--- config.mk ---
export PLATFORM = ihp-sg13g2
export DESIGN_NAME = ap_seq
export DESIGN_NICKNAME = d
export VERILOG_FILES = /design/src/rtl/ap_seq_pkg.sv /design/src/rtl/ap_seq_lut.sv /design/src/rtl/ap_seq.sv
export SDC_FILE = /design/constraint.sdc
export NUM_CORES = 1
export LEC_CHECK = 0
export BUFFER_PORTS_ARGS = -buffer_cell sg13g2_buf_2
export CORE_AREA = 35 35 388 479
export CTS_CLUSTER_SIZE = 7
export DETAILED_ROUTE_END_ITERATION = 8
export DIE_AREA = 0 0 423 514
export PLACE_DENSITY = 0.6
export SLEW_MARGIN = 20
export SYNTH_ARGS = -nofsm -noshare
export SYNTH_HDL_FRONTEND = slang
export SYNTH_SLANG_ARGS = --single-unit
--- constraint.sdc ---
create_clock -name clock -period 1.95 [get_ports clock]
set_clock_uncertainty 0.05 [all_clocks]
set_input_delay 0.39 -clock clock [delete_from_list [all_inputs] [get_ports clock]]
set_output_delay 0.39 -clock clock [all_outputs]
set_load 0.005 [all_outputs]
--- src/rtl/ap_seq_pkg.sv ---
// ap_seq_pkg -- shared types and constants for the associative-processor
// operation sequencer (ap_seq) and its pass lookup (ap_seq_lut).
//
// Contents:
//   state_e            sequencer FSM states
//   OP_ADD / OP_SUB    command op codes
//   N_PASSES, PASS_W   compare/write passes per operand bit
//   ADD_KEY / ADD_VAL  ADD pass keys (c,b,a) and write values (c',b')
//   SUB_KEY / SUB_VAL  SUB (borrow) pass keys and write values
//
// Optional feature macro: AP_SEQ_SUB_EN (the SUB tables are only consumed
// when it is defined).

package ap_seq_pkg;

    typedef enum logic [2:0] {
        S_IDLE  = 3'd0,
        S_CHECK = 3'd1,
        S_CLR   = 3'd2,
        S_CMP   = 3'd3,
        S_WR    = 3'd4,
        S_DONE  = 3'd5
    } state_e;

    localparam logic OP_ADD = 1'b0;
    localparam logic OP_SUB = 1'b1;

    localparam int N_PASSES = 4;
    localparam int PASS_W   = 2;

    // Pass order matters: a row rewritten by one pass must never match a
    // later pass of the same bit.
    // ADD (c,b,a) -> (c',b')
    localparam logic [2:0] ADD_KEY [N_PASSES] = '{3'b011, 3'b001, 3'b100, 3'b110};
    localparam logic [1:0] ADD_VAL [N_PASSES] = '{2'b10,  2'b01,  2'b01,  2'b10};

    // SUB with borrow: B <- B - A - borrow
    localparam logic [2:0] SUB_KEY [N_PASSES] = '{3'b001, 3'b011, 3'b110, 3'b100};
    localparam logic [1:0] SUB_VAL [N_PASSES] = '{2'b11,  2'b00,  2'b00,  2'b11};

endpackage

--- src/rtl/ap_seq_lut.sv ---
// ap_seq_lut -- combinational lookup from (op, pass index) to the CAM
// compare key (c,b,a) and the write value (c',b') of that pass.
//
// Ports:
//   op_i    command op (OP_ADD / OP_SUB)
//   pass_i  pass index within the current bit, 0..N_PASSES-1
//   key_o   3-bit compare key, {carry, b, a}
//   val_o   2-bit write value, {carry', b'}
//
// Optional feature macro: AP_SEQ_SUB_EN. When undefined only the ADD table
// exists and op_i has no effect (the sequencer rejects SUB before any pass).

module ap_seq_lut
    import ap_seq_pkg::*;
(
    input  logic              op_i,
    input  logic [PASS_W-1:0] pass_i,
    output logic [2:0]        key_o,
    output logic [1:0]        val_o
);

`ifdef AP_SEQ_SUB_EN
    always_comb begin
        key_o = ADD_KEY[pass_i];
        val_o = ADD_VAL[pass_i];
        if (op_i == OP_SUB) begin
            key_o = SUB_KEY[pass_i];
            val_o = SUB_VAL[pass_i];
        end
    end
`else
    logic unused_op;
    assign unused_op = op_i;

    always_comb begin
        key_o = ADD_KEY[pass_i];
        val_o = ADD_VAL[pass_i];
    end
`endif

endmodule

--- src/rtl/ap_seq.sv ---
// ap_seq -- bit-serial operation sequencer for the associative-processor CAM.
// Turns one host command into CLR + (CMP, WR) x 4 passes per bit, computing
// B <- B + A (or B - A) in place across every CAM row, using a carry column.
// While idle the host single-word read/write path passes straight through;
// while a command runs host writes are dropped.
//
// Command handshake: start is a one-cycle strobe honoured only while busy is
// low; the command fields are captured on that edge. busy rises the next
// cycle and stays high through the done cycle. done is a one-cycle pulse, and
// err is meaningful only while done is high (1 = command rejected, no CAM
// write performed). start while busy is ignored.
//
// Ports:
//   clock, rst            rising-edge clock, asynchronous active-low reset
//   start, op             command strobe and op (0 ADD, 1 SUB)
//   a_base, b_base, c_pos LSB of A, LSB of B (result), carry column
//   nbits                 operand width
//   busy, done, err       status
//   host_addr/din/we/dout host single-word access
//   cam_*                 CAM control outputs; cam_tags/cam_doutb from CAM
//   dbg_state_o           current FSM state, for observation only
//
// Optional feature macro: AP_SEQ_SUB_EN (enables op = 1; otherwise rejected).

module ap_seq
    import ap_seq_pkg::*;
#(
    parameter int WORD_SIZE  = 8,
    parameter int CELL_QUANT = 512,
    parameter int BIT_W      = $clog2(WORD_SIZE)
) (
    input  logic                          clock,
    input  logic                          rst,
    input  logic                          start,
    input  logic                          op,
    input  logic [BIT_W-1:0]              a_base,
    input  logic [BIT_W-1:0]              b_base,
    input  logic [BIT_W-1:0]              c_pos,
    input  logic [BIT_W:0]                nbits,
    output logic                          busy,
    output logic                          done,
    output logic                          err,
    input  logic [$clog2(CELL_QUANT)-1:0] host_addr,
    input  logic [WORD_SIZE-1:0]          host_din,
    input  logic                          host_we,
    output logic [WORD_SIZE-1:0]          host_dout,
    output logic [$clog2(CELL_QUANT)-1:0] cam_addr_in,
    output logic                          cam_mode,
    output logic [CELL_QUANT-1:0]         cam_cell_wea_ctrl_ap,
    output logic                          cam_wea,
    output logic [WORD_SIZE-1:0]          cam_dina,
    output logic [WORD_SIZE-1:0]          cam_key,
    output logic [WORD_SIZE-1:0]          cam_mask,
    output logic                          cam_direction,
    output logic                          cam_internal_col_in,
    input  logic [CELL_QUANT-1:0]         cam_tags,
    input  logic [WORD_SIZE-1:0]          cam_doutb,
    output state_e                        dbg_state_o
);

    localparam logic [BIT_W+1:0] WORD_LIM = (BIT_W+2)'(WORD_SIZE);

    state_e            state_q, state_d;

    // latched command
    logic              op_q, op_d;
    logic [BIT_W-1:0]  a_base_q, a_base_d;
    logic [BIT_W-1:0]  b_base_q, b_base_d;
    logic [BIT_W-1:0]  c_pos_q, c_pos_d;
    logic [BIT_W:0]    nbits_q, nbits_d;

    // loop position: operand bit and pass within the bit
    logic [BIT_W-1:0]  bit_q, bit_d;
    logic [PASS_W-1:0] pass_q, pass_d;

    // registered control outputs
    logic              busy_q, busy_d;
    logic              done_q, done_d;
    logic              err_q, err_d;
    logic              mode_q, mode_d;
    logic              wea_q, wea_d;
    logic              all_rows_q, all_rows_d;
    logic              tag_rows_q, tag_rows_d;
    logic [WORD_SIZE-1:0] key_q, key_d;
    logic [WORD_SIZE-1:0] mask_q, mask_d;
    logic [WORD_SIZE-1:0] dina_q, dina_d;
    logic [CELL_QUANT-1:0] tag_q;

    logic              illegal;
    logic              sub_reject;
    logic              last_bit;
    logic [BIT_W-1:0]  a_idx, b_idx;
    logic [2:0]        lut_key;
    logic [1:0]        lut_val;

    // ------------------------------------------------------------------
    // Command legality, evaluated on the latched fields during CHECK.
    // Widened by two bits so base + nbits cannot wrap.
    // ------------------------------------------------------------------
    logic [BIT_W+1:0] a_lo, b_lo, c_ext, n_ext, a_hi, b_hi;

    assign a_lo  = {2'b00, a_base_q};
    assign b_lo  = {2'b00, b_base_q};
    assign c_ext = {2'b00, c_pos_q};
    assign n_ext = {1'b0, nbits_q};
    assign a_hi  = a_lo + n_ext;
    assign b_hi  = b_lo + n_ext;

`ifdef AP_SEQ_SUB_EN
    assign sub_reject = 1'b0;
`else
    assign sub_reject = (op_q == OP_SUB);
`endif

    assign illegal = (nbits_q == '0)
                   | (a_hi > WORD_LIM)
                   | (b_hi > WORD_LIM)
                   | ((a_lo < b_hi) && (b_lo < a_hi))
                   | ((c_ext >= a_lo) && (c_ext < a_hi))
                   | ((c_ext >= b_lo) && (c_ext < b_hi))
                   | sub_reject;

    assign last_bit = ({1'b0, bit_q} == (nbits_q - (BIT_W+1)'(1)));

    // ------------------------------------------------------------------
    // Next-state logic
    // ------------------------------------------------------------------
    always_comb begin
        state_d  = state_q;
        op_d     = op_q;
        a_base_d = a_base_q;
        b_base_d = b_base_q;
        c_pos_d  = c_pos_q;
        nbits_d  = nbits_q;
        bit_d    = bit_q;
        pass_d   = pass_q;
        err_d    = 1'b0;

        case (state_q)
            S_IDLE: begin
                if (start) begin
                    op_d     = op;
                    a_base_d = a_base;
                    b_base_d = b_base;
                    c_pos_d  = c_pos;
                    nbits_d  = nbits;
                    state_d  = S_CHECK;
                end
            end
            S_CHECK: begin
                if (illegal) begin
                    state_d = S_DONE;
                    err_d   = 1'b1;
                end else begin
                    state_d = S_CLR;
                end
            end
            S_CLR: begin
                bit_d   = '0;
                pass_d  = '0;
                state_d = S_CMP;
            end
            S_CMP: begin
                state_d = S_WR;
            end
            S_WR: begin
                if (pass_q == PASS_W'(N_PASSES - 1)) begin
                    if (last_bit) begin
                        state_d = S_DONE;
                    end else begin
                        bit_d   = bit_q + BIT_W'(1);
                        pass_d  = '0;
                        state_d = S_CMP;
                    end
                end else begin
                    pass_d  = pass_q + PASS_W'(1);
                    state_d = S_CMP;
                end
            end
            S_DONE: begin
                state_d = S_IDLE;
            end
            default: begin
                state_d = S_IDLE;
            end
        endcase
    end

    // ------------------------------------------------------------------
    // Output decode. Controls are computed for the state being entered so
    // they can be registered and still line up with that state's cycle.
    // ------------------------------------------------------------------
    assign a_idx = a_base_q + bit_d;
    assign b_idx = b_base_q + bit_d;

    ap_seq_lut u_lut (
        .op_i   (op_q),
        .pass_i (pass_d),
        .key_o  (lut_key),
        .val_o  (lut_val)
    );

    always_comb begin
        busy_d     = (state_d != S_IDLE);
        done_d     = (state_d == S_DONE);
        mode_d     = (state_d == S_CLR) || (state_d == S_WR);
        wea_d      = (state_d == S_CLR) || (state_d == S_WR);
        all_rows_d = (state_d == S_CLR);
        tag_rows_d = (state_d == S_WR);
        key_d      = '0;
        mask_d     = '0;
        dina_d     = '0;

        case (state_d)
            S_CLR: begin
                mask_d[c_pos_q] = 1'b1;
            end
            S_CMP: begin
                mask_d[c_pos_q] = 1'b1;
                mask_d[b_idx]   = 1'b1;
                mask_d[a_idx]   = 1'b1;
                key_d[c_pos_q]  = lut_key[2];
                key_d[b_idx]    = lut_key[1];
                key_d[a_idx]    = lut_key[0];
            end
            S_WR: begin
                mask_d[c_pos_q] = 1'b1;
                mask_d[b_idx]   = 1'b1;
                dina_d[c_pos_q] = lut_val[1];
                dina_d[b_idx]   = lut_val[0];
            end
            default: begin
            end
        endcase
    end

    // ------------------------------------------------------------------
    // Registers
    // ------------------------------------------------------------------
    always_ff @(posedge clock or negedge rst) begin
        if (!rst) begin
            state_q    <= S_IDLE;
            op_q       <= OP_ADD;
            a_base_q   <= '0;
            b_base_q   <= '0;
            c_pos_q    <= '0;
            nbits_q    <= '0;
            bit_q      <= '0;
            pass_q     <= '0;
            busy_q     <= 1'b0;
            done_q     <= 1'b0;
            err_q      <= 1'b0;
            mode_q     <= 1'b0;
            wea_q      <= 1'b0;
            all_rows_q <= 1'b0;
            tag_rows_q <= 1'b0;
            key_q      <= '0;
            mask_q     <= '0;
            dina_q     <= '0;
        end else begin
            state_q    <= state_d;
            op_q       <= op_d;
            a_base_q   <= a_base_d;
            b_base_q   <= b_base_d;
            c_pos_q    <= c_pos_d;
            nbits_q    <= nbits_d;
            bit_q      <= bit_d;
            pass_q     <= pass_d;
            busy_q     <= busy_d;
            done_q     <= done_d;
            err_q      <= err_d;
            mode_q     <= mode_d;
            wea_q      <= wea_d;
            all_rows_q <= all_rows_d;
            tag_rows_q <= tag_rows_d;
            key_q      <= key_d;
            mask_q     <= mask_d;
            dina_q     <= dina_d;
        end
    end

    // Match vector captured at the end of each CMP; it becomes the row
    // write-enable set for the following WR.
    always_ff @(posedge clock or negedge rst) begin
        if (!rst) begin
            tag_q <= '0;
        end else if (state_q == S_CMP) begin
            tag_q <= cam_tags;
        end
    end

    // ------------------------------------------------------------------
    // Outputs
    // ------------------------------------------------------------------
    assign busy  = busy_q;
    assign done  = done_q;
    assign err   = err_q;

    // Host write path is live only in IDLE; elsewhere host_we is dropped.
    assign cam_wea     = (state_q == S_IDLE) ? host_we  : wea_q;
    assign cam_dina    = (state_q == S_IDLE) ? host_din : dina_q;
    assign cam_addr_in = host_addr;
    assign host_dout   = cam_doutb;

    assign cam_mode = mode_q;
    assign cam_key  = key_q;
    assign cam_mask = mask_q;

    // CLR writes every row, WR writes the rows that matched the last CMP.
    assign cam_cell_wea_ctrl_ap = all_rows_q ? {CELL_QUANT{1'b1}}
                                : (tag_rows_q ? tag_q : {CELL_QUANT{1'b0}});

    assign cam_direction       = 1'b0;
    assign cam_internal_col_in = 1'b0;
    assign dbg_state_o         = state_q;

endmodule

### Yosys cells after proc, flatten, opt, wreduce, memory -nomap -nowiden

Cells that the tools add are included.

| word-level totals | value |
|---|---|
| flip-flop bits (word level) | 564 |

| operators by class | value |
|---|---|
| add/sub/neg operators | 7 |
| order comparisons | 15 |
| eq/ne operators | 10 |
| mux-type cells | 35 |
| bitwise gates (word level) | 11 |
| reduce and logical (&&, ||, !) cells | 11 |

Operator list:

| cell | count |
|---|---|
| 512-bit two-way mux | 2 |
| 8-bit bitwise mux | 3 |
| 3-bit two-way mux | 8 |
| 8-bit two-way mux | 3 |
| 8-bit case mux with 3 select lines | 1 |
| 3-bit by 5-bit < comparator with 1-bit output | 4 |
| 8-bit bitwise AND | 2 |
| 8-bit bitwise OR | 2 |
| 3-bit case mux with 5 select lines | 1 |
| 3-bit by 2-bit == test with 1-bit output (second input constant) | 4 |
| 3-bit by 4-bit < comparator with 1-bit output (second input constant) | 3 |
| 3-bit by 4-bit adder with 5-bit output | 2 |
| 5-bit by 4-bit > comparator with 1-bit output (second input constant) | 2 |
| 1-bit demux with 3-bit select | 3 |
| 3-bit == test (second input constant) | 3 |
| 3-bit by 1-bit >= comparator with 1-bit output (second input constant) | 3 |
| 2-bit two-way mux | 4 |
| 3-bit adder | 2 |
| 3-bit binary-select mux with 2-bit select | 1 |
| 3-bit >= comparator | 2 |
| 1-bit logical AND | 6 |
| 1-bit two-way mux | 6 |
| 1-bit bitwise OR | 6 |
| 3-bit case mux with 2 select lines | 1 |
| other kinds (15) | 15 |

### Depth between registers and ports, before layout

Gate-level depths: netlist of run 1.

| logic depth | value |
|---|---|
| word-level depth | 13 |
| depth in mapped cells | 17 |
| depth with buffers taken out | 12 |

### Hierarchy

Synthesis of run 1 repeated with hierarchy kept, for this count alone.

| unflattened totals | value |
|---|---|
| cells, all modules | 2315 |
| area total of the unflattened synthesis | 50281.6 um^2 |

By module, submodules not included:

| module | times used | cells an instance | area an instance (um^2) |
|---|---|---|---|
| ap_seq | 1 | 2310 | 50232.6 |
| ap_seq_lut | 1 | 5 | 49.0 |

### Least setup slack after synthesis of run 1

OpenSTA, ideal clock, no wires.

| timing | value |
|---|---|
| path type | reg-to-reg |
| start | reg bit_q[0] |
| end | reg key_q[5] (netlist: cam_key[5]) |
| arrival | 1.908 ns |
| slack | -0.127 ns |
| cell stages (with the launch flop) | 18 |
| path buffers | 6 |
| cell sequence | dfrbpq_1 buf_16 and2_2 buf_8 nand3_1 buf_4 and3_1 buf_4 a221oi_1 a21oi_2 inv_4 a22oi_1 xor2_1 buf_8 or2_2 buf_8 mux2_1 a21o_1 |

| on the way | value |
|---|---|
| word-level cells in the longest chain between the ends | 12 |
| elaborated cells on any way between the ends | 32 |
| classes of those cells | add/sub (3); order compare (4); eq/ne (2); mux (19); bitwise (2); reduce/logical (2) |

RTL lines:

| element | line | source |
|---|---|---|
| from (decl) | ap_seq.sv:73 | `logic [BIT_W-1:0] bit_q, bit_d;` |
| from (signal assigned) | ap_seq.sv:267 | `bit_q <= bit_d;` |
| 3-bit by 1-bit adder with 3-bit output / 3-bit by 4-bit == test with 1-bit output (equally long branches) | ap_seq.sv:171, ap_seq.sv:123 |  |
| 3-bit two-way mux * | ap_seq.sv:168 | `if (last_bit) begin` |
| 3-bit two-way mux * | ap_seq.sv:167 | `if (pass_q == PASS_W'(N_PASSES - 1)) begin` |
| 3-bit case mux with 2 select lines * | ap_seq.sv:139 | `case (state_q)` |
| via bit_d[1] | ap_seq.sv:73 |  |
| 3-bit adder | ap_seq.sv:194 | `assign b_idx = b_base_q + bit_d;` |
| 3-bit by 4-bit < comparator with 1-bit output (implied by the code) / 3-bit by 1-bit >= comparator with 1-bit output (equally long branches) | ap_seq.sv:223 | `key_d[b_idx] = lut_key[1];` |
| 1-bit logical AND (implied by the code) | ap_seq.sv:223 |  |
| 1-bit two-way mux (implied by the code) | ap_seq.sv:223 |  |
| 1-bit demux with 3-bit select | ap_seq.sv:223 |  |
| 8-bit bitwise mux | ap_seq.sv:223 |  |
| 8-bit bitwise mux * | ap_seq.sv:224 | `key_d[a_idx] = lut_key[0];` |
| 8-bit two-way mux * | ap_seq.sv:214 | `case (state_d)` |
| via key_d[5] | ap_seq.sv:84 | `logic [WORD_SIZE-1:0] key_q, key_d;` |
| to (signal assigned) | ap_seq.sv:276 | `key_q <= key_d;` |
| to (decl) | ap_seq.sv:84 |  |

The timed path passes the listed nets; every way through them passes the cells marked *. The select of a mux whose other input is x is not followed.
A chain may end at the register's enable or synchronous reset.

### Final worst setup path of run 1

| timing | value |
|---|---|
| start | reg nbits_q[0] |
| end | reg key_q[5] (netlist: cam_key[5]) |

| on the way | value |
|---|---|
| word-level cells in the longest chain between the ends | 13 |
| elaborated cells on any way between the ends | 51 |
| classes of those cells | add/sub (5); order compare (10); eq/ne (2); mux (20); bitwise (8); reduce/logical (6) |

RTL lines:

| element | line | source |
|---|---|---|
| from (decl) | ap_seq.sv:70 | `logic [BIT_W:0] nbits_q, nbits_d;` |
| from (signal assigned) | ap_seq.sv:266 | `nbits_q <= nbits_d;` |
| 4-bit by 1-bit subtractor with 4-bit output | ap_seq.sv:123 | `assign last_bit = ({1'b0, bit_q} == (nbits_q - (BIT_W+1)'(1)));` |
| 3-bit by 4-bit == test with 1-bit output | ap_seq.sv:123 |  |
| 3-bit two-way mux / 2-bit two-way mux (equally long branches) | ap_seq.sv:168 |  |
| 3-bit two-way mux / 2-bit two-way mux (equally long branches) | ap_seq.sv:167 |  |
| 3-bit case mux with 2 select lines / 2-bit case mux with 2 select lines (equally long branches) | ap_seq.sv:139 |  |
| 3-bit adder / 2-bit inverter with 3-bit output (equally long branches) | ap_seq.sv:194, ap_seq_lut.sv:36 |  |
| 3-bit by 4-bit < comparator with 1-bit output (implied by the code), or another cell as far along | ap_seq.sv:223 |  |
| 1-bit logical AND (implied by the code) / 3-bit two-way mux (equally long branches) | ap_seq.sv:223, ap_seq_lut.sv:36 |  |
| 1-bit two-way mux (implied by the code) / 3-bit two-way mux (equally long branches) | ap_seq.sv:223, ap_seq_lut.sv:36 |  |
| 1-bit demux with 3-bit select / 8-bit bitwise AND (equally long branches) | n/a |  |
| 8-bit bitwise mux | ap_seq.sv:223 |  |
| 8-bit bitwise mux | ap_seq.sv:224 |  |
| 8-bit two-way mux * | ap_seq.sv:214 |  |
| via key_d[5] | ap_seq.sv:84 |  |

Marks and branches as above.

==> impl_metrics.csv, run 1 <==
group,metric,value,unit
floorplanning,initial_utilization,31.98,%
clocking,cts_tree,"built",
timing,period_needed,1.999,ns
clocking,numCtsBuffers,98,
power_and_ir_drop,total_power,51.48,mW
grt,grt_antenna_before_repair,0,
worst_setup_path,crit_required,2.13,ns
hold_path,hold_class,"in -> reg",
drt,wl_per_cell,48.06,um
drt,dr.pass1.iters,5,
drt,drt_iter0_markers,1407,
drt,viasPerCell,6.271,
timing,worst_slack,-0.04858,ns
synth,synth_most_common_cell,"dfrbpq_1",
synth,ys_seq_area_share,55.85,%
timing,drv_fanout,1,
timing,rsz0062_at_grt,"true",
timing,fin_crit_sh,102.5,%
clocking,clock-sinks,564,
timing,finalHoldViolations,0,
timing,slew_headroom,88.86,%
flow_run,drv_cap,0,
floorplanning,fp.dieW,423,um
worst_setup_path,start_kind,"register",
drt,route.detailed.drc,0,
worst_setup_path,critPathMaxFanout,7,
power_and_ir_drop,powerDensity,763.0,nW/um^2
floorplanning,die_h,514,um
clocking,clock_path_buffers,3,
timing,finalSetupViolCount,8,
finish,nNetsFinal,4233,
timing,maxSlewViolCount,0,
clocking,clk_pin_slew,0.03,ns
clocking,htreeDepth,4,
drt,wl,177600,um
timing,max_freq,500.4,MHz
finish,final_layout_size_suffix_gt1_share,39.39,%
place,hpwl,150700,um
floorplanning,die_area,217400,um^2
place,gp_congestion,0.6549,
finish,area_delta_synth_final,36.39,%
floorplanning,tap_cells,0,
grt,grt.total_usage,10.07,%
worst_setup_path,crit_type,"reg -> reg",
synth,synth.largest_area_cell,"dfrbpq_1",
clocking,clock-root-buffer,"buf_16",
synth,synth_common_cells,"dfrbpq_1, mux2_1, a21o_1, buf_1",
finish,antenna_cells,0,
status,status,"finished with violations",
grt,grt_max_degree,17,
power_and_ir_drop,ir_drop,15.97,mV
floorplanning,ios,1118,
power_and_ir_drop,p_leak,6021,nW
place,dpl-instance-area,61430,um^2
drt,vias,23180,
synth,synth_area_leaders,"dfrbpq_1, mux2_1, a21o_1",
timing,worstMarginPinSlew,0.2793,ns
timing,totalNegativeSetupSlack,-0.1505,ns
clocking,worstSkewPairLatency,0.35,ns
synth,synthCells,2199,
finish,num-fill-cells,9047,
grt,gr-total-overflow,0,
worst_setup_path,worstPathArrival,2.18,ns
synth,ys.flop_type,"dfrbpq_1",
synth,synth_top_area_share,55.85,%
floorplanning,core_area,154700,um^2
grt,grt_pass1_vias,23980,
worst_setup_path,worstSetupEndpointType,"register",
synth,avgSynthCellArea,22.50,um^2
synth,synth.distinct_cells,39,
drt,drtAntennaViolNets,0,
synth,syn-cell-area,49470,um^2
status,violations,"fanout limit, setup timing",
synth,synth-seq-cells,564,
finish,stdcell_area,67470,um^2
synth,synth_warnings,1,
floorplanning,fp-row-count,116,
place,io_buffers,1081,
grt,grt_pass1_wl,232000,um
==> cell type report <==
| cell class | count | area (um^2) | share of cell area [%] |
|---|---|---|---|
| Clock buffer | 118 | 5178 | 7.675 |
| Inverter | 26 | 154.2 | 0.2286 |
| Multi-Input combinational cell | 1363 | 19510 | 28.92 |
| Sequential cell | 564 | 27640 | 40.97 |
| Tie cell | 2 | 14.52 | 0.02151 |
| Timing Repair Buffer | 1623 | 14970 | 22.19 |
==> sequential cells by signal, summed over array words and instances, names as in the netlist, 2 cells and up <==
signal	flops
bit_q	3
dina_q	8
tag_q	512
dbg_state_o	3
cam_mask	8
pass_q	2
a_base_q	3
cam_key	8
nbits_q	4
c_pos_q	3
b_base_q	3
==> report_power, final <==
part | switching [mW] | internal, mW
Combinational | 5.91 | 7.65
Clock | 3.94 | 8.45
Sequential | 2.13 | 23.4
==> critical path, stage by stage (launching register included) <==
cell and delay, ns:
dfrbpq_2 0.23, nor2_1 0.06, a221oi_1 0.21, or3_1 0.17, a221oi_1 0.11, buf_1 0.11
or2_2 0.13, a22oi_1 0.14, xor2_1 0.17, buf_2 0.13, or2_2 0.10, mux2_1 0.15
a21o_1 0.12
==> per-stage QoR <==
| stage | instances | hold slack (ns) | utilization [%] | setup slack [ns] |
|---|---|---|---|---|
| finish | 3696 | 0.1727 | 43.62 | -0.04858 |
| global route | 3696 | 0.01708 | 43.62 | -0.1486 |
| CTS | 3670 | 0.02827 | 43.16 | 0.004129 |
| detailed placement | 3542 | 0.2593 | 39.71 | -0.1184 |
| global placement | 3542 | 0.2578 | 39.71 | -0.07951 |
| floorplan | 2200 | 0.2486 | - | -0.1130 |
==> cells by family (layout without fill, tap and decap cells) <==
group	count (synthesis)	after routing	synth area share [%]
AND/OR/NAND/NOR	182	182	3.253
other	1	2	0.01467
flip-flops	564	564	55.85
AO/OA/AOI/OAI	614	614	15.31
XOR/XNOR	18	18	0.5281
buffers and inverters	271	1767	4.896
multiplexers	549	549	20.15
==> per-layer routing <==
| metal | track usage, % | wire, um |
|---|---|---|
| Metal2 | 25.03 | 95710 |
| Metal4 | 0.2573 | 4463 |
| Metal5 | 0 | 30 |
| Metal3 | 15.81 | 77440 |
==> cells in the final DEF (no fill, tap or decap), drive strengths merged <==
cell type	synthesis	routed
buf	245	1741
dfrbpq	564	564
mux2	549	549
a21o	523	523
nor2	43	43
nand2	43	43
o21ai	42	42
inv	26	26
a21oi	25	25
nand2b	22	22
nor3	18	18
nand3	16	16
xnor2	14	14
a221oi	14	14
and2	13	13
a22oi	10	10
nor2b	10	10
nand3b	5	5
and3	4	4
xor2	4	4
or3	4	4
or2	3	3
tielo	1	2
nand4	1	1
==> repair_timing <==
| action | in CTS | in global routing |
|---|---|---|
| gates resized for setup | 26 | 129 |
| setup buffers | 10 | 27 |
| setup endpoints to repair | 79 | 411 |
| hold buffers | 0 | 0 |
| pin swaps | 13 | 45 |
| gates cloned | 0 | 0 |
==> worst paths after layout <==
kind,from,end,slack (ns),depth (start not counted)
max reg2reg,nbits_q[0],cam_key[5],-0.05,12
min reg2reg,tag_q[353],tag_q[353],0.26,1
max,nbits_q[0],cam_key[5],-0.05,12
min in group asynchronous,rst,tag_q[370],0.40,2
max in group asynchronous,rst,tag_q[280],0.91,4
min,cam_tags[440],tag_q[440],0.17,2
(Power assumes the default switching activity.)
==> run 2, diff against run 1 <==
- BUFFER_PORTS_ARGS: -buffer_cell sg13g2_buf_2 -> -buffer_cell sg13g2_buf_4
==> run 2 against run 1 <==
Net effect:
- the run still ends with fanout limit, setup timing unresolved
- via count rose by 6.9%
- design area rose by 18%
- fmax is 1.1% lower
- non-clock buffer count grew 339
- first-iteration DRC count rose by 18%
- critical path depth did not move
- hold slack improved by 0.021 ns
- utilization grew 7.9 points
- sequential power hardly changed
- clock power hardly changed
==> impl_metrics.csv, run 2 (same netlist as run 1, synthesis figures left out) <==
group,metric,value,unit
finish,largest-register,"tag_q",
finish,seqCellArea,27640,um^2
worst_setup_path,crit_chain,"and2_2, a221oi_1, or3_1, a221oi_1, buf_1, or2_2, a22oi_1, xor2_1, buf_2, a21o_1, a221oi_1, a21o_1",
timing,maxSlewViolCount,0,
drt,wl_metal2,102200,um
grt,grt_pass1_wl,241200,um
worst_setup_path,cp_slowest_cell,"a221oi_1",
finish,finalNonFillerCells,4036,
clocking,clk_pin_slew,0.03,ns
grt,grt.total_usage,10.54,%
floorplanning,die_area,217400,um^2
power_and_ir_drop,ir_drop,16.53,mV
worst_setup_path,start_kind,"register",
clocking,numCtsBuffers,98,
drt,route.detailed.drc,0,
finish,layout_commonest_cell,"buf_4",
grt,grt_max_degree,17,
floorplanning,core_area,154700,um^2
finish,num-fill-cells,8118,
clocking,worstSkewPairLatency,0.39,ns
finish,largest_reg_flops,512,
worst_setup_path,crit_required,2.17,ns
timing,holdWs,0.1934,ns
place,gp_congestion,0.6544,
power_and_ir_drop,p_leak,5600,nW
finish,final_layout_size_suffix_gt1_share,36.93,%
finish,multi_input_area,19480,um^2
finish,nNetsFinal,4572,
drt,vias,24780,
timing,max_freq,494.7,MHz
power_and_ir_drop,combPwrFrac,28.7,%
timing,period_needed,2.022,ns
clocking,clock_path_buffers,3,
timing,drv_fanout,1,
finish,area_delta_synth_final,61.20,%
worst_setup_path,worstSetupEndpointType,"register",
power_and_ir_drop,clkPwrFrac,23.3,%
power_and_ir_drop,p_sw,12.40,mW
worst_setup_path,worstPathArrival,2.24,ns
power_and_ir_drop,total_power,53.46,mW
worst_setup_path,crit_type,"reg -> reg",
drt,wl_metal3,81660,um
clocking,clock-root-buffer,"buf_16",
timing,worst_slack,-0.07151,ns
timing,finalHoldViolations,0,
hold_path,hold_class,"in -> reg",
status,violations,"fanout limit, setup timing",
power_and_ir_drop,powerDensity,670.3,nW/um^2
worst_setup_path,critPathMaxFanout,6,
clocking,htreeDepth,4,
worst_setup_path,max_stage_delay,0.23,ns
place,io_buffers,1081,
floorplanning,ios,1118,
place,hpwl,158600,um
clocking,clock-sinks,564,
drt,wl_per_cell,47.30,um
flow_run,drv_cap,0,
status,status,"finished with violations",
floorplanning,fp.dieW,423,um
floorplanning,initial_utilization,31.98,%
place,preCtsSetupSlack,-0.2268,ns
floorplanning,fp-row-count,116,
drt,metal4RoutedLength,6844,um
drt,drtAntennaViolNets,0,
timing,finalSetupViolCount,8,
worst_setup_path,crit_path_frequent_cell,"a221oi_1",
drt,drt_iter0_markers,1666,
grt,gr-total-overflow,0,
power_and_ir_drop,seq_power_share,48.0,%
finish,final_cell_mix,"buf_4, dfrbpq_1, mux2_1, a21o_1, dlygate4sd3_1",
drt,viasPerCell,6.139,
clocking,cts_tree,"built",
place,dp.cells,3551,
drt,dr.pass1.iters,5,
timing,worstMarginPinSlew,0.2650,ns
timing,slew_headroom,89.43,%
grt,grt_antenna_before_repair,7,
timing,fin_crit_sh,103.7,%
grt,grt_pass1_vias,24360,
floorplanning,die_h,514,um
power_and_ir_drop,p_int,41.05,mW
timing,rsz0062_at_grt,"true",
floorplanning,tap_cells,0,
power_and_ir_drop,p_sw_share,23.20,%
drt,wl,190900,um
[run 2: timing repair]
action                                  in CTS  in global routing
gates resized for setup                     22                302
setup buffers                               16                  5
pin swaps                                   17                 19
endpoints found under the setup margin      78                738
hold endpoints to repair                     0                346
hold buffers                                 0                345
[run 2: worst max-delay path, delay by kind of cell (launching register included)]
| family | cells | cell delay, ns |
|---|---|---|
| AND/OR/NAND/NOR | 3 | 0.39 |
| flip-flops | 1 | 0.21 |
| XOR/XNOR | 1 | 0.14 |
| AO/OA/AOI/OAI | 6 | 0.84 |
| buffers and inverters | 2 | 0.26 |
[run 2: final cells by class]
| type | instances | area share, % |
|---|---|---|
| multi-input combinational | 1363 | 24.42 |
| clock buffer | 118 | 6.493 |
| timing repair buffer | 1962 | 34.21 |
| inverter | 26 | 0.1911 |
| tie | 2 | 0.01820 |
| antenna | 1 | 0.006825 |
| sequential | 564 | 34.66 |
[run 2: metrics by stage]
| stage | utilization [%] | TNS [ns] | cell area (um^2) |
|---|---|---|---|
| 2_1_floorplan | - | -0.4007 | 49500 |
| 3_3_place_gp | 43.40 | -1.200 | 67150 |
| 3_5_place_dp | 43.42 | -2.808 | 67170 |
| 4_1_cts | 46.91 | -0.1205 | 72560 |
| 5_1_grt | 51.55 | -55.30 | 79750 |
| 6_report | 51.55 | -0.2251 | 79750 |
[run 2: routing by layer]
metal / vias up / part of all wire [%] / track usage, %
Metal2: 12210 / 54 / 25.84
Metal3: 614 / 43 / 16.54
Metal1: 11950 / - / -
Metal5: - / 0.12 / 0.07180
Metal4: 6 / 3.6 / 0.5827
[run 2: path summary, 6_finish.rpt]
path | start | endpoint | slack (ns) | depth (start not counted)
worst max-delay path | bit_q[1] | cam_key[3] | -0.07 | 12
worst min-delay path | cam_tags[64] | tag_q[64] | 0.19 | 2
worst max register to register | bit_q[1] | cam_key[3] | -0.07 | 12
worst min register to register | tag_q[28] | tag_q[28] | 0.26 | 1
max in group asynchronous | rst | tag_q[60] | 0.88 | 4
min in group asynchronous | rst | dbg_state_o[0] | 0.35 | 2
[run 2: power groups by stage]
stage | sequential [mW] | clock [mW] | combinational, mW
3_3_place_gp | 25.7 | 0 | 13.9
3_5_place_dp | 25.7 | 0 | 14.0
2_1_floorplan | 24.6 | 0 | 8.53
6_report | 25.7 | 12.4 | 15.4
5_1_grt | 26.1 | 13.0 | 16.4
4_1_cts | 25.7 | 12.5 | 14.3
==> run 3, diff against run 2 <==
- ABC_AREA: unset -> 1
- CORE_AREA: 35 35 388 479 -> 18 18 369 459
- DIE_AREA: 0 0 423 514 -> 0 0 387 477
==> run 3 against run 2 <==
Net effect:
- the run ends with fanout limit unresolved
- die area decreased by 15%
- worst setup slack gained 0.17 ns
- global-route usage up 0.25 points
- synthesized area shrank 1.2%
- highest routed layer unchanged
==> impl_metrics.csv, run 3 <==
group,metric,value,unit
worst_setup_path,r2r_setup_slack,0.10,ns
timing,period_needed,1.847,ns
synth,synthCells,2214,
drt,wl,158600,um
hold_path,hold_class,"in -> reg",
timing,fin_crit_sh,94.70,%
timing,worst_slack,0.1033,ns
finish,largest_reg_flops,512,
finish,multi_input_area,19090,um^2
clocking,cts_tree,"built",
worst_setup_path,r2r_end,"cam_mask[3]",
synth,synth_common_cells,"dfrbpq_1, mux2_1, a21o_1, buf_1, nand2_1",
timing,worstMarginPinSlew,0.3633,ns
synth,synth_top_area_share,56.54,%
place,dpl-instance-area,66340,um^2
drt,vias,22220,
grt,grt.total_usage,10.79,%
grt,grt_max_degree,17,
timing,max_freq,541.5,MHz
grt,gr-total-overflow,0,
worst_setup_path,start_kind,"register",
synth,syn-cell-area,48870,um^2
status,status,"finished with violations",
worst_setup_path,cp-endpoint,"cam_mask[3]",
timing,slew_headroom,85.51,%
floorplanning,initial_utilization,31.81,%
worst_setup_path,cp_slowest_cell,"xor2_1",
finish,num-fill-cells,8703,
flow_run,drv_cap,0,
clocking,clock_path_buffers,3,
floorplanning,fp.dieW,387,um
synth,synth_area_leaders,"dfrbpq_1, mux2_1, a21o_1",
power_and_ir_drop,ir_drop,18.11,mV
place,io_buffers,1081,
finish,nNetsFinal,4199,
power_and_ir_drop,total_power,50.11,mW
finish,antenna_cells,0,
synth,synth-seq-cells,564,
drt,drt_iter0_markers,1259,
place,dp.cells,3527,
finish,stdcell_area,71870,um^2
drt,wl_per_cell,43.35,um
timing,finalHoldViolations,0,
floorplanning,ios,1118,
timing,finalSetupViolCount,0,
timing,maxSlewViolCount,0,
worst_setup_path,worstPathArrival,2.03,ns
worst_setup_path,reg2reg_depth,12,
synth,synth.largest_area_cell,"dfrbpq_1",
finish,finish.utilization,46.78,%
worst_setup_path,crit_start,"nbits_q[1]",
synth,ys_seq_area_share,56.54,%
synth,synth_warnings,1,
worst_setup_path,crit_path_frequent_cell,"nand3_1",
place,preCtsSetupSlack,0.01197,ns
finish,final_layout_size_suffix_gt1_share,38.60,%
floorplanning,core_area,153600,um^2
worst_setup_path,worstSetupEndpointType,"register",
clocking,numCtsBuffers,98,
floorplanning,die_area,184600,um^2
finish,layout_commonest_cell,"buf_4",
clocking,clock-sinks,564,
worst_setup_path,rr_startpoint,"nbits_q[1]",
grt,grt_pass1_vias,23750,
timing,drv_fanout,1,
drt,viasPerCell,6.074,
finish,finalNonFillerCells,3658,
drt,drtAntennaViolNets,0,
floorplanning,fp-row-count,116,
worst_setup_path,critPathMaxFanout,7,
clocking,worstSkewPairLatency,0.35,ns
power_and_ir_drop,powerDensity,697.2,nW/um^2
clocking,clk_pin_slew,0.02,ns
synth,ys.flop_type,"dfrbpq_1",
finish,seqCellArea,27630,um^2
floorplanning,die_h,477,um
place,gp_congestion,0.6370,
grt,grt_pass1_wl,216600,um
clocking,clock-root-buffer,"buf_16",
synth,synth_most_common_cell,"dfrbpq_1",
worst_setup_path,crit_type,"reg -> reg",
status,violations,"fanout limit",
drt,dr.pass1.iters,5,
worst_setup_path,crit_chain,"buf_2, xnor2_1, o21ai_1, xor2_1, nand4_1, a21oi_1, nand3_1, nand2b_2, nand2b_1, nand2_2, nand2_1, nand3_1",
grt,grt_antenna_before_repair,0,
worst_setup_path,crit_required,2.13,ns
drt,route.detailed.drc,0,
worst_setup_path,max_stage_delay,0.23,ns
floorplanning,tap_cells,0,
power_and_ir_drop,p_leak,5817,nW
clocking,htreeDepth,4,
synth,avgSynthCellArea,22.07,um^2
finish,final_cell_mix,"buf_4, dfrbpq_1, mux2_1, a21o_1, buf_1",
timing,rsz0062_at_grt,"true",
finish,area_delta_synth_final,47.07,%
place,hpwl,134500,um
clocking,cts_hold_buf,0,
finish,largest-register,"tag_q",
synth,synth.distinct_cells,32,
## run 3: cell types whose count changed in the layout (fill, tap and decap cells not counted), moves of 25 or more
cell,before,now
dlygate4sd3_1,345,0
buf_8,80,13
buf_1,292,333
nand2_1,40,81
nand2_2,3,39
buf_4,1134,1101
o21ai_1,42,17
## run 3: final cells by class
type | instances | share of cell area [%]
Sequential cell | 564 | 38.45
Timing Repair Buffer | 1555 | 27.37
Multi-Input combinational cell | 1372 | 26.57
Clock buffer | 114 | 7.165
Inverter | 51 | 0.4317
Tie cell | 2 | 0.02020
## run 3: where the power goes
group / internal (mW) / total [mW] / switching [mW]
logic: 7.29 / 12.1 / 4.84
registers: 23.4 / 25.6 / 2.20
clock network: 8.43 / 12.4 / 3.94
total: 39.1 / 50.1 / 11.0
## run 3: kinds of logic (layout without fill, tap and decap cells)
family	after synthesis	count (layout)	share of synthesized area, %
AOI/OAI and AO/OA	569	569	14.40
xor gates and xnor gates	17	17	0.5050
buffers and inverters	277	1720	4.548
DFF	564	564	56.54
muxes	523	523	19.42
other	1	2	0.01485
and+or+nand+nor	263	263	4.571
## run 3: metrics by stage
step	hold slack (ns)	TNS, ns
6_report	0.1667	0
5_1_grt	0.05470	-0.7649
4_1_cts	0.07083	0
3_5_place_dp	0.2592	0
3_3_place_gp	0.2582	0
2_1_floorplan	0.2469	0
## run 3: metal layers
metal	GRT usage (%)	wire length, um	up-vias
Metal1	-	-	11090
Metal2	27.22	86540	10780
Metal3	16.83	69190	346
Metal4	0.01342	2839	2
Metal5	0	17	-
## run 3: how the worst min path moves through the flow
stage | to | from | slack, ns | depth (start not counted)
6_report | a_base_q[1] | a_base[1] | 0.17 | 3
2_1_floorplan | op_q | op_q | 0.25 | 1
3_5_place_dp | tag_q[77] | tag_q[77] | 0.26 | 1
3_3_place_gp | tag_q[302] | tag_q[302] | 0.26 | 1
5_1_grt | tag_q[461] | cam_tags[461] | 0.05 | 2
4_1_cts | tag_q[103] | cam_tags[103] | 0.07 | 2
## run 3: critical path: cells and delay by family (launching register included)
kind,cells,cell delay (ns)
AO/OA/AOI/OAI,2,0.27
XOR/XNOR,2,0.34
buffers and inverters,1,0.11
flip-flops,1,0.21
AND/OR/NAND/NOR,7,0.75
## run 3: timing repair
action                                  in CTS  in global routing
resized for setup                            9                 83
cloned                                       0                  0
setup buffers                                0                 17
endpoints found under the setup margin      41                268
hold endpoints to repair                     0                  0
pin swaps                                    0                 21
